<file path="config.mk">
export PLATFORM = ihp-sg13g2
export DESIGN_NAME = fc_out_writeback
export DESIGN_NICKNAME = d
export VERILOG_FILES = /design/src/rtl/fc_out_writeback_pkg.sv /design/src/rtl/fc_out_writeback_requant.sv /design/src/rtl/fc_out_writeback.sv
export SDC_FILE = /design/constraint.sdc
export NUM_CORES = 1
export LEC_CHECK = 0
export ABC_AREA = 1
export BUFFER_PORTS_ARGS = -buffer_cell sg13g2_buf_2
export CAP_MARGIN = 0
export CORE_MARGIN = 22
export CORE_UTILIZATION = 45
export DETAILED_ROUTE_END_ITERATION = 6
export HOLD_SLACK_MARGIN = 0.03
export PLACE_DENSITY = 0.77
export SLEW_MARGIN = 20
export SYNTH_ARGS = -nofsm -noshare
export SYNTH_HDL_FRONTEND = slang
export SYNTH_SLANG_ARGS = --single-unit
</file>
<file path="constraint.sdc">
create_clock -name clock -period 2.4 [get_ports clock]
set_input_delay 0.6 -clock clock [delete_from_list [all_inputs] [get_ports clock]]
set_output_delay 0.6 -clock clock [all_outputs]
set_load 0.005 [all_outputs]
</file>
<file path="src/rtl/fc_out_writeback_pkg.sv">
// Shared FC output-stage constants and the writeback state encoding.
// Default parameter values for the output stage live here so every module agrees.
package fc_out_writeback_pkg;

  localparam int FC_OUTNEURON_DEF          = 16;
  localparam int FC_PO_DEF                 = 2;
  localparam int FC_ACCUM_DATA_WIDTH_DEF   = 40;
  localparam int FC_DATA_WIDTH_DEF         = 16;
  localparam int FC_OUTNEURON_ADDR_WIDTH_DEF = 4;
  localparam int FC_FRAC_SHIFT_DEF         = 8;
  localparam int FC_MULT_LATENCY_DEF       = 3;
  localparam int FC_RELU_EN_DEF            = 1;

  typedef enum logic [1:0] {
    ST_IDLE  = 2'd0,
    ST_ARMED = 2'd1,
    ST_RUN   = 2'd2,
    ST_DONE  = 2'd3
  } wb_state_e;

endpackage

</file>
<file path="src/rtl/fc_out_writeback_requant.sv">
// fc_requant: round-half-up arithmetic shift, saturation to the output width, optional ReLU.
// Purely combinational; one accumulator word in, one output word out.
module fc_requant
  import fc_out_writeback_pkg::*;
#(
  parameter int ACC_W      = FC_ACCUM_DATA_WIDTH_DEF,
  parameter int DATA_W     = FC_DATA_WIDTH_DEF,
  parameter int FRAC_SHIFT = FC_FRAC_SHIFT_DEF,
  parameter int RELU_EN    = FC_RELU_EN_DEF
) (
  input  logic signed [ACC_W-1:0]  acc_word,
  output logic signed [DATA_W-1:0] q_word
);

  // One guard bit above the accumulator so the rounding add cannot wrap
  localparam logic signed [ACC_W:0] RND  = (ACC_W+1)'(1) << (FRAC_SHIFT-1);
  localparam logic signed [ACC_W:0] MAXV = {{(ACC_W+2-DATA_W){1'b0}}, {(DATA_W-1){1'b1}}};
  localparam logic signed [ACC_W:0] MINV = {{(ACC_W+2-DATA_W){1'b1}}, {(DATA_W-1){1'b0}}};

  logic signed [ACC_W:0]  sum;
  logic signed [ACC_W:0]  shifted;
  logic signed [DATA_W-1:0] sat;

  always_comb begin
    sum     = {acc_word[ACC_W-1], acc_word} + RND;
    shifted = sum >>> FRAC_SHIFT;
    if (shifted > MAXV)
      sat = {1'b0, {(DATA_W-1){1'b1}}};
    else if (shifted < MINV)
      sat = {1'b1, {(DATA_W-1){1'b0}}};
    else
      sat = shifted[DATA_W-1:0];
    if ((RELU_EN != 0) && sat[DATA_W-1])
      q_word = '0;
    else
      q_word = sat;
  end

endmodule

</file>
<file path="src/rtl/fc_out_writeback.sv">
// FC output writeback: captures PO accumulators per window, requantises and serialises them into the output RAM.
//   state | meaning
//   IDLE  | waiting for enable
//   ARMED | discarding the pipeline-fill capture strobe
//   RUN   | capturing windows and writing words
//   DONE  | all OUTNEURON words written; held until reset
module fc_out_writeback
  import fc_out_writeback_pkg::*;
#(
  parameter int OUTNEURON               = FC_OUTNEURON_DEF,
  parameter int PO                      = FC_PO_DEF,
  parameter int ACCUM_DATA_WIDTH_FC     = FC_ACCUM_DATA_WIDTH_DEF,
  parameter int DATA_WIDTH_FC           = FC_DATA_WIDTH_DEF,
  parameter int FC_OUTNEURON_ADDR_WIDTH = FC_OUTNEURON_ADDR_WIDTH_DEF,
  parameter int FRAC_SHIFT              = FC_FRAC_SHIFT_DEF,
  parameter int MULT_LATENCY            = FC_MULT_LATENCY_DEF,
  parameter int RELU_EN                 = FC_RELU_EN_DEF
) (
  input  logic                                  clock,
  input  logic                                  reset,
  input  logic                                  enable,
  input  logic                                  accum_sload,
  input  logic [ACCUM_DATA_WIDTH_FC*PO-1:0]     accum_result_all,
  output logic                                  out_neuron_wren,
  output logic [FC_OUTNEURON_ADDR_WIDTH-1:0]    out_neuron_addr,
  output logic [DATA_WIDTH_FC-1:0]              out_neuron_data,
  output logic                                  busy,
  output logic                                  overrun,
  output logic                                  done
);

  localparam int ACC_W  = ACCUM_DATA_WIDTH_FC;
  localparam int ADDR_W = FC_OUTNEURON_ADDR_WIDTH;
  localparam int IDX_W  = (PO > 1) ? $clog2(PO) : 1;

  wb_state_e state, state_nxt;

  logic [MULT_LATENCY-1:0] sload_dly;
  logic                    cap_strb;
  logic signed [ACC_W-1:0] cap_buf [PO];
  logic [IDX_W-1:0]        idx;
  logic [ADDR_W-1:0]       out_addr;
  logic signed [DATA_WIDTH_FC-1:0] q_word;

  logic last_wr, final_seen, do_write, do_capture, set_ovr;

  assign cap_strb = sload_dly[MULT_LATENCY-1];

  fc_requant #(
    .ACC_W      (ACC_W),
    .DATA_W     (DATA_WIDTH_FC),
    .FRAC_SHIFT (FRAC_SHIFT),
    .RELU_EN    (RELU_EN)
  ) u_requant (
    .acc_word (cap_buf[idx]),
    .q_word   (q_word)
  );

  always_comb begin
    state_nxt  = state;
    do_write   = 1'b0;
    do_capture = 1'b0;
    set_ovr    = 1'b0;
    last_wr    = busy && (idx == IDX_W'(PO-1));
    final_seen = out_neuron_wren && (out_neuron_addr == ADDR_W'(OUTNEURON-1));
    case (state)
      ST_IDLE:  if (enable) state_nxt = ST_ARMED;
      ST_ARMED: begin
        if (!enable)
          state_nxt = ST_IDLE;
        else if (cap_strb)
          state_nxt = ST_RUN;
      end
      ST_RUN: begin
        if (final_seen) begin
          state_nxt = ST_DONE;
        end else begin
          do_write = busy;
          // A strobe landing on the last word of a window is a clean hand-off, not an overrun
          if (cap_strb && enable) begin
            if (!busy || last_wr)
              do_capture = 1'b1;
            else
              set_ovr = 1'b1;
          end
          if (!enable && !busy)
            state_nxt = ST_IDLE;
        end
      end
      ST_DONE:  state_nxt = ST_DONE;
      default:  state_nxt = ST_IDLE;
    endcase
  end

  always_ff @(posedge clock) begin
    if (!reset) begin
      state           <= ST_IDLE;
      sload_dly       <= '0;
      idx             <= '0;
      out_addr        <= '0;
      busy            <= 1'b0;
      overrun         <= 1'b0;
      done            <= 1'b0;
      out_neuron_wren <= 1'b0;
      out_neuron_addr <= '0;
      out_neuron_data <= '0;
      for (int p = 0; p < PO; p++) cap_buf[p] <= '0;
    end else begin
      state           <= state_nxt;
      sload_dly       <= (sload_dly << 1) | MULT_LATENCY'(accum_sload);
      out_neuron_wren <= do_write;
      if (do_write) begin
        out_neuron_addr <= out_addr;
        out_neuron_data <= q_word;
        out_addr        <= out_addr + ADDR_W'(1);
        idx             <= idx + IDX_W'(1);
        if (last_wr) busy <= 1'b0;
      end
      if (do_capture) begin
        for (int p = 0; p < PO; p++)
          cap_buf[p] <= accum_result_all[p*ACC_W +: ACC_W];
        idx  <= '0;
        busy <= 1'b1;
      end
      if (set_ovr) overrun <= 1'b1;
      if (state_nxt == ST_DONE) begin
        done <= 1'b1;
        busy <= 1'b0;
      end
    end
  end

endmodule

</file>
# After elaboration in Yosys (flattened, before gate mapping)
# Memory sizes are Yosys's and may differ from the RTL's. A register that Yosys moved wholly into a read port is not among the register bits.
# Cells that the tools add are included.
[word_totals] ramBits=80 word_cells=68 output_inout_bits=24 regBits=34 n_memories=1 inputBits=84
[memory_table] name="cap_buf" words=2 width=40 read_ports=1 rd_ports_with_merged_regs=1 wr=2 line="fc_out_writeback.sv:40" source="logic signed [ACC_W-1:0] cap_buf [PO];"
[op_classes] muxes=30 n_addsub=3 order_cmp=2 reduce_logical=13 n_eq_ne=5 bitwise=4
[ops] op="$mux 40" count=2
[ops] op="$add 40x9->41 const B" count=1
[ops] op="$gt 33x16->1 const B" count=1
[ops] op="$lt 33x16->1 const B" count=1
[ops] op="$mux 16" count=2
[ops] op="$mux 1" count=19
[ops] op="$mux 15" count=1
[ops] op="$mux 2" count=5
[ops] op="$pmux 2 s4" count=1
[ops] op="$eq 2x2->1 const B" count=3
[ops] op="$add 4x1->4 const B" count=1
[ops] op="$eq 4x4->1 const B" count=1
[ops] op="$logic_and 1x1->1" count=4
[ops] op="$reduce_bool 2->1" count=2
[ops] op="$reduce_or 2->1" count=2
[ops] op="$or 3x1->3" count=1
[ops] op="$eq 2x1->1 const B" count=1
[ops] op="$logic_not 1->1" count=2
[ops] op="$logic_not 2->1" count=1
[ops] op="$or 1x1->1" count=2
[ops] op="$reduce_and 2->1" count=1
[ops] op="$add 1x1->1 const B" count=1
[ops] op="$logic_or 1x1->1" count=1
[ops] op="$not 1->1" count=1

# Depth between registers and ports, before layout
# Gate-level depths: netlist of run 1.
[depth] ltp_word=10 mapped_depth=17 depth_no_buf=15

# Hierarchy
# A second synthesis of run 1 with hierarchy kept.
[unflattened] hier_cells=668 hier_area_um2=11615.8
[by_module_without_submodules] module="fc_out_writeback" area_each_um2=10543.5 instances=1 cells_per_inst=558
[by_module_without_submodules] module="fc_requant" area_each_um2=1072.3 instances=1 cells_per_inst=110

# Least setup slack after synthesis of run 1
# Ideal clock, no wire load.
[synth_path] path_kind="register to register" start="register with a tool-made name" end="register out_neuron_data[10]" stages_incl_launch_ff=16 slack_ns=0.536 arrival_time_ns=1.733 period_less_slack_ns=1.864 n_path_buf=2 t_required_ns=2.269 path_cell_list="dfrbpq_1 buf_16 nand2_2 nand2_2 nand2_2 nor3_2 nand4_1 nor3_2 nand3_1 nor3_2 nand3_1 nand2_2 buf_8 nand4_1 nand2_2 a21oi_2"
[synth_lines] element="to (signal assigned)" line="fc_out_writeback.sv:114" source="out_neuron_data <= q_word;"
[synth_lines] element="to (decl)" line="fc_out_writeback.sv:26" source="output logic [DATA_WIDTH_FC-1:0] out_neuron_data,"

==> results.toml, run 1 <==
[setup_path]
start_kind = "flop"
cp_cell_sequence = "buf_1 -> buf_1 -> buf_1 -> o21ai_1 -> nand2b_1 -> nor2_1 -> nand4_1 -> nor3_1 -> nor2_1 -> nor2_2 -> buf_2 -> nand4_1 -> nand2_2 -> a21oi_2"
worst-path-buf-inv = 4
critPathMaxFanout = 8
cpMostUsedCell = "buf_1"
worstSetupPathType = "flop to flop"
crit_path_top_delay_cell = "nand4_1"
arrival_ns = 2.30
worstPathRequired_ns = 2.57
cpLargestDelayFamily = "simple AND/OR/NAND/NOR gates"
cp_slowest_stage_delay_ns = 0.21
worst_setup_path_end_kind = "flop"

[route]
drc_errors = 0
num_vias = 4141
via_per_inst = 4.83
drt_wl_total_mm = 17.0
wl_per_cell_um = 19.8
ant_nets = 0
initialDrtViolationCount = 174
dr.pass1.iters = 4

[run_status]
violations = "fanout limit"
status = "finished with violations"

[logic_synthesis]
yosysTopAreaCell = "dfrbpq_1"
netlist_instances = 620
netlist_area_um2 = 9180
yosysUniqueCellTypes = 26
synthTopCellsByArea = "dfrbpq_1, nand2_1, o21ai_1, inv_1, a21oi_1"
syn_avg_cell_area_um2 = 14.8
yosys_warnings = 1
ys_seq_area_frac = 0.534
yosys_most_used_dff = "dfrbpq_1"
synth-seq-cells = 100
synth_top_area_frac = 0.534

[layout]
layout_common_cells = "nand2_1, inv_1, dfrbpq_1, tiehi, o21ai_1"
fin_nets = 931
drive_gt1_frac = 0.176
area_delta_synth_final_pct = 26.5
layout.cells.non_filler = 857
antenna-diode-count = 0
final_common_cell = "nand2_1"

[sta]
fin_ws_ns = 0.268
fin_crit_ns = 2.13
fin_skew_ns = 0.00518
finalCritPeriodShare = 0.888
finalHoldViolations = 0
setup_viol = 0
relSlewSlack = 0.879
drv_fanout = 1
max_freq_mhz = 469
max_slew.worst_pin.slew_ns = 0.304
drv_slew = 0
fin_setup_tns_ns = 0
rsz0062_at_grt = "false"

[clocking]
numCtsBuffers = 17
cts.sink_count = 100
clock_latency_ns = 0.29
ctsHtreeMaxLevel = 4
clk_pin_slew_worst_paths_ns = 0.03
cts_tree = "built"
cts_resized = 0
cts-root-buf = "buf_8"
clk_path_buf_depth = 2

[pwr]
p_leak_nw = 572
p_per_area_nw_per_um2 = 332
ir_worst_vdd_v = 0.00989

[die]
die_h_um = 187
fp.dieW_um = 187
start_util = 0.460
rows = 37
nWellTaps = 0
die_area_um2 = 34900
core_area_um2 = 19900
ios = 108

[grt]
grt_pass1_vias = 4224
grt_overflow = 0
grt_start_max_net_pins = 17
grt_pass1_wl_mm = 26.0
grt_usage = 0.0664
antenna_found_initial = 0

[placed_design]
place.gp.congestion = 0.517
dp_slack_ns = 0.246
dp_hpwl_mm = 13.7
post-place-cells = 825
port_buffers = 92

[run]
cap_violations = 0

[min_path]
min_path_type = "flop to flop"
-- state kept, by name (all words and copies together) (netlist names), named ones only --
register / flops
sload_dly: 3
out_addr: 4
out_neuron_wren: 1
done: 1
idx: 1
out_neuron_data: 15
out_neuron_addr: 4
overrun: 1
cap_buf: 66
busy: 1
state: 2
-- final cells by class --
type | instances | area, µm²
Clock buffer | 17 | 749
Clock inverter | 12 | 65.3
Fill cell | 1130 | 8330
Inverter | 105 | 584
Multi-Input combinational cell | 381 | 3370
Sequential cell | 100 | 4900
Tie cell | 101 | 733
Timing Repair Buffer | 141 | 1210
-- per-stage QoR --
stage               power [mW]  hold slack, ns  cell area (µm²)   util
floorplan                 2.31           0.241             9900      -
global placement          2.36           0.244            10800  0.540
detailed placement        2.36           0.253            10800  0.540
CTS                       3.88           0.256            11600  0.581
global route              3.95           0.271            11600  0.582
finish                    3.86           0.256            11600  0.582
-- power breakdown --
| part | switching (mW) | internal, mW | total, mW |
|---|---|---|---|
| clock network | 0.503 | 1.01 | 1.52 |
| logic | 0.0488 | 0.0334 | 0.0823 |
| registers | 0.000965 | 2.26 | 2.26 |
-- metal layers --
metal   wire length, µm  track usage  vias to the layer above  share of wire
Metal1                -            -                     2399              -
Metal2             9610        0.173                     1698           0.57
Metal3             7150        0.101                       44           0.42
Metal4              209            0                        0          0.012
Metal5                0            0                        -              0
-- synth_stat cells, types with 2 or more instances --
cell and instances:
o21ai_1 97, nand4_1 18, a21oi_2 11, xnor2_1 9
buf_8 2, nor3_1 14, nand2b_1 3, nand3_1 11
buf_2 3, nor3_2 3, nor4_1 2, dfrbpq_1 100
buf_1 25, a21oi_1 25, inv_1 104, nand2_1 142
nand2_2 20, nor2_1 23
-- logic make-up (layout without fill, tap and decap cells) --
group / Yosys count / after routing / share of synthesized area
simple gates: 239 / 239 / 0.214
buf+inv: 137 / 275 / 0.0980
compound gates: 133 / 133 / 0.138
xor+xnor: 9 / 9 / 0.0142
flops: 100 / 100 / 0.534
other cells: 2 / 101 / 0.00158
-- worst reg2reg max path: stages, from the launching register on --
cell	delay (ns)
dfrbpq_1	0.19
buf_1	0.15
buf_1	0.18
buf_1	0.16
o21ai_1	0.15
nand2b_1	0.11
nor2_1	0.10
nand4_1	0.21
nor3_1	0.13
nor2_1	0.07
nor2_2	0.14
buf_2	0.16
nand4_1	0.12
nand2_2	0.06
a21oi_2	0.05
-- worst paths after layout --
| path | endpoint | depth (start not counted) | start | slack (ns) |
|---|---|---|---|---|
| hold reg to reg | sload_dly[2] | 2 | sload_dly[1] | 0.26 |
| setup / recovery | out_neuron_data[7] | 14 | flop | 0.27 |
| hold / removal | sload_dly[2] | 2 | sload_dly[1] | 0.26 |
| setup reg to reg | out_neuron_data[7] | 14 | flop | 0.27 |
-- repair_timing --
item | CTS | global route
setup buffers | 0 | 3
hold buffers | 0 | 0
endpoints found under the setup margin | 0 | 1
Note: power is estimated with default switching activity, not from simulation.
==> run 2: changes to the inputs <==
--- a/config.mk
+++ b/config.mk
@@ -12,7 +12,7 @@
 export CORE_UTILIZATION = 45
 export DETAILED_ROUTE_END_ITERATION = 6
 export HOLD_SLACK_MARGIN = 0.03
-export PLACE_DENSITY = 0.77
+export PLACE_DENSITY = 0.69
 export SLEW_MARGIN = 20
 export SYNTH_ARGS = -nofsm -noshare
 export SYNTH_HDL_FRONTEND = slang
==> run 2 against run 1 <==
  * The flow still finishes with violations (fanout limit)
  * First-iteration DRC count shrank 4.0%
  * Largest cell class unchanged
  * Setup slack lost 0.062 ns
  * Non-clock buffer count grew 5
  * Cell area grew 0.31%
  * Largest power group unchanged
==> results.toml, run 2 (synthesis results as in run 1) <==
[route]
ant_nets = 0
drc_errors = 0
drt_wl_total_mm = 16.7
num_vias = 4269
dr.pass1.iters = 4
via_per_inst = 4.95
wl_per_cell_um = 19.4
initialDrtViolationCount = 167

[run]
cap_violations = 0

[sta]
fin_crit_ns = 2.19
holdWs_ns = 0.253
drv_fanout = 1
finalCritPeriodShare = 0.914
fin_skew_ns = 0.00642
max_slew.worst_pin.slew_ns = 0.305
max_freq_mhz = 456
finalHoldViolations = 0
rsz0062_at_grt = "false"
setup_viol = 0
fin_setup_tns_ns = 0
relSlewSlack = 0.879
drv_slew = 0

[min_path]
holdPathStages = 2
min_path_type = "flop to flop"

[run_status]
violations = "fanout limit"
status = "finished with violations"

[pwr]
p_per_area_nw_per_um2 = 331
ir_worst_vdd_v = 0.00920
p_leak_nw = 573

[clocking]
numCtsBuffers = 17
clock_latency_ns = 0.30
cts.sink_count = 100
cts_tree = "built"
ctsHtreeMaxLevel = 4
clk_pin_slew_worst_paths_ns = 0.03
clk_path_buf_depth = 2
cts_hold_buffers = 0
cts-root-buf = "buf_8"

[grt]
grt_overflow = 0
grt_usage = 0.0665
grt_start_max_net_pins = 17
antenna_found_initial = 0
grt_pass1_vias = 4395
grt_pass1_wl_mm = 26.3

[die]
die_area_um2 = 34900
die_h_um = 187
nWellTaps = 0
start_util = 0.460
rows = 37
core_area_um2 = 19900
fp.dieW_um = 187
ios = 108

[layout]
area_delta_synth_final_pct = 26.9
largest_register_ffs = 66
max_flop_register = "cap_buf"
design_area_um2 = 11600
drive_gt1_frac = 0.179
fin_nets = 936
reg.largest.list = "cap_buf (66), out_neuron_data (15)"
layout_common_cells = "nand2_1, inv_1, tiehi"
fillers = 1120
final_common_cell = "nand2_1"
antenna-diode-count = 0

[placed_design]
dp_hpwl_mm = 13.6
placed_cell_area_um2 = 10800
port_buffers = 92
place.gp.congestion = 0.526

[setup_path]
start_kind = "flop"
worstPathRequired_ns = 2.57
critPathMaxFanout = 8
reg2reg_depth = 18
arrival_ns = 2.36
worstSetupPathType = "flop to flop"
worst_setup_path_end_kind = "flop"
[run 2: timing repair]
| item | 4_1_cts | 5_1_grt |
|---|---|---|
| resized for setup | 0 | 1 |
| endpoints found under the setup margin | 0 | 15 |
| setup buffers | 0 | 9 |
[run 2: power by group]
| group | total [mW] | internal [mW] | switching (mW) |
|---|---|---|---|
| logic | 0.0808 | 0.0332 | 0.0475 |
| clock network | 1.51 | 1.01 | 0.499 |
| registers | 2.26 | 2.26 | 0.000827 |
| total | 3.85 | 3.30 | 0.547 |
[run 2: path summary, 6_finish.rpt]
check | startpoint | end | slack, ns
min | sload_dly[0] | sload_dly[1] | 0.25
max | flop | out_neuron_data[7] | 0.21
min reg2reg | sload_dly[0] | sload_dly[1] | 0.25
max reg2reg | flop | out_neuron_data[7] | 0.21
[run 2: worst max-delay path, stage by stage (launching register included)]
cell and delay, ns:
dfrbpq_2 0.21, buf_4 0.10, inv_8 0.03, nand2_2 0.04, nand2_2 0.04, nand2_2 0.08, nor3_2 0.18, nand4_1 0.22
nor3_2 0.19, nand3_1 0.18, buf_1 0.11, nor2_1 0.06, nand3_1 0.07, nand2_1 0.06, nand2_2 0.12, buf_1 0.17
nand4_1 0.08, nand2_2 0.06, a21oi_2 0.06
[run 2: per-stage QoR]
step | util | cells | total power, mW | setup WS, ns
final | 0.584 | 862 | 3.85 | 0.206
after global routing | 0.584 | 862 | 3.95 | 0.0272
after CTS | 0.580 | 853 | 3.88 | 0.0591
after detailed placement | 0.539 | 824 | 2.36 | 0.0692
after global placement | 0.539 | 824 | 2.36 | 0.150
after floorplan | - | 719 | 2.31 | 0.536
[run 2: cell type report]
type	count	area, µm²	share of cell area
flip-flops and latches	100	4900	0.421
multi-input cells	381	3370	0.289
repair buffers	146	1250	0.107
clock buffers	17	749	0.0644
tie cells	101	733	0.0629
inverters	105	584	0.0502
clock inverters	12	65.3	0.00561
[run 2: routing by layer]
layer,share of wire,wire [µm],up-vias,global-route usage
Metal1,-,-,2413,-
Metal2,0.53,8920,1796,0.164
Metal3,0.45,7550,60,0.108
Metal4,0.014,236,0,0
Metal5,0,0,-,0
==> run 3: changes to the inputs <==
--- a/config.mk
+++ b/config.mk
@@ -13,6 +13,7 @@
 export DETAILED_ROUTE_END_ITERATION = 6
 export HOLD_SLACK_MARGIN = 0.03
 export PLACE_DENSITY = 0.69
+export REMOVE_ABC_BUFFERS = 1
 export SLEW_MARGIN = 20
 export SYNTH_ARGS = -nofsm -noshare
 export SYNTH_HDL_FRONTEND = slang
==> run 3 against run 2 <==
  * The run still ends with fanout limit unresolved
  * Clock power about the same
  * Wire length grew 4.6%
  * Clock skew is 0.0032 ns lower
  * Critical path depth is 5 lower
  * Flip-flop and latch count unchanged
  * Highest routed layer unchanged
==> results.toml, run 3 (synthesis results as in run 1) <==
[route]
dr.pass1.iters = 4
initialDrtViolationCount = 120
wl_per_cell_um = 20.2
wl_metal2_mm = 9.64
num_vias = 4330
wl_metal3_mm = 7.54
wl_metal4_um = 288
drc_errors = 0
ant_nets = 0
drt_wl_total_mm = 17.5
via_per_inst = 5.01

[min_path]
worstHoldStart = "sload_dly[1]"
min_path_type = "flop to flop"

[sta]
fin_setup_tns_ns = 0
rsz0062_at_grt = "false"
fin_skew_ns = 0.00326
fin_crit_ns = 2.15
max_freq_mhz = 466
finalCritPeriodShare = 0.894
finalHoldViolations = 0
max_slew.worst_pin.slew_ns = 0.319
drv_fanout = 1
relSlewSlack = 0.873
setup_viol = 0
drv_slew = 0

[pwr]
pwr-share-seq = 0.585
power.clock.fraction = 0.394
switching_power_mw = 0.556
ir_worst_vdd_v = 0.0253
p_int_mw = 3.30
power_frac_comb = 0.021
sw_frac_of_total = 0.144
p_per_area_nw_per_um2 = 331
p_leak_nw = 569

[die]
die_h_um = 187
fp.dieW_um = 187
ios = 108
rows = 37
nWellTaps = 0
die_area_um2 = 34900
start_util = 0.460
core_area_um2 = 19900

[clocking]
clk_path_buf_depth = 2
clk_pin_slew_worst_paths_ns = 0.03
ctsHtreeMaxLevel = 4
cts.sink_count = 100
clock_latency_ns = 0.29
numCtsBuffers = 17
cts_hold_buffers = 0
cts-root-buf = "buf_8"
cts_tree = "built"

[setup_path]
worst-r2r-setup-slack_ns = 0.25
worst_setup_path_end_kind = "flop"
critPathMaxFanout = 8
worstSetupPathType = "flop to flop"
worstPathRequired_ns = 2.57
start_kind = "flop"
arrival_ns = 2.31

[grt]
grt_use_metal4 = 0.00118
grt_overflow = 0
grt_start_max_net_pins = 17
grt_pass1_wl_mm = 27.8
antenna_found_initial = 0
grt_busiest_layer = "Metal2"
grt_pass1_vias = 4520
grt_use_metal3 = 0.109
grt_usage = 0.0696
grt_util_metal2 = 0.177

[layout]
reg.largest.list = "cap_buf (66), out_neuron_data (15)"
layout.cells.non_filler = 865
antenna-diode-count = 0
layout_common_cells = "nand2_1, inv_1, dfrbpq_1, tiehi, buf_2"
area_delta_synth_final_pct = 27.0
max_flop_register = "cap_buf"
final_common_cell = "nand2_1"
drive_gt1_frac = 0.175
fin_nets = 939
largest_register_ffs = 66

[placed_design]
dp_hpwl_mm = 14.1
place.gp.congestion = 0.524
port_buffers = 92
post-place-cells = 833

[run_status]
status = "finished with violations"
violations = "fanout limit"

[run]
cap_violations = 0
## run 3: worst max-delay path: stages, from the launching register on
cell	delay, ns
dfrbpq_1	0.18
buf_2	0.13
buf_1	0.16
buf_1	0.19
o21ai_1	0.14
nor4_1	0.19
nand3_1	0.18
nor3_2	0.16
nand3_1	0.12
nand2_2	0.10
buf_1	0.18
nand4_1	0.18
nand2_2	0.06
a21oi_2	0.05
## run 3: power by group through the flow
stage               clock, mW  combinational, mW  sequential (mW)
floorplan                   0             0.0288             2.28
global placement            0             0.0777             2.28
detailed placement          0             0.0792             2.28
CTS                      1.55             0.0795             2.26
global route             1.60             0.0928             2.26
finish                   1.52             0.0823             2.26
## run 3: repair_timing
action,4_1_cts,5_1_grt
resized for setup,0,1
setup buffers,0,3
setup endpoints to repair,0,1
## run 3: final timing paths
kind | end | cells after the start
worst min register to register | sload_dly[2] | 2
worst max register to register | out_neuron_data[8] | 13
worst max-delay path | out_neuron_data[8] | 13
worst min-delay path | sload_dly[2] | 2
## run 3: area by class of cell
class                      instances  area [µm²]
fill                            1129        8280
inverter                         105         584
sequential                       100        4900
clock inverter                    12        65.3
multi-input combinational        381        3370
tie                              101         733
clock buffer                      17         749
timing repair buffer             149        1260
## run 3: routing by layer
layer / vias to the layer above / part of all wire
Metal1: 2420 / -
Metal2: 1859 / 0.55
Metal3: 51 / 0.43
Metal4: 0 / 0.016
Metal5: - / 0
## run 3: stage by stage
stage | setup slack (ns) | hold slack (ns) | util | instance area (µm²) | total power [mW]
final | 0.254 | 0.253 | 0.585 | 11700 | 3.86
after global routing | 0.0147 | 0.270 | 0.585 | 11700 | 3.95
after CTS | 0.229 | 0.255 | 0.583 | 11600 | 3.88
after detailed placement | 0.248 | 0.246 | 0.543 | 10800 | 2.36
after global placement | 0.295 | 0.244 | 0.543 | 10800 | 2.36
after floorplan | -0.159 | 0.239 | - | 9580 | 2.31
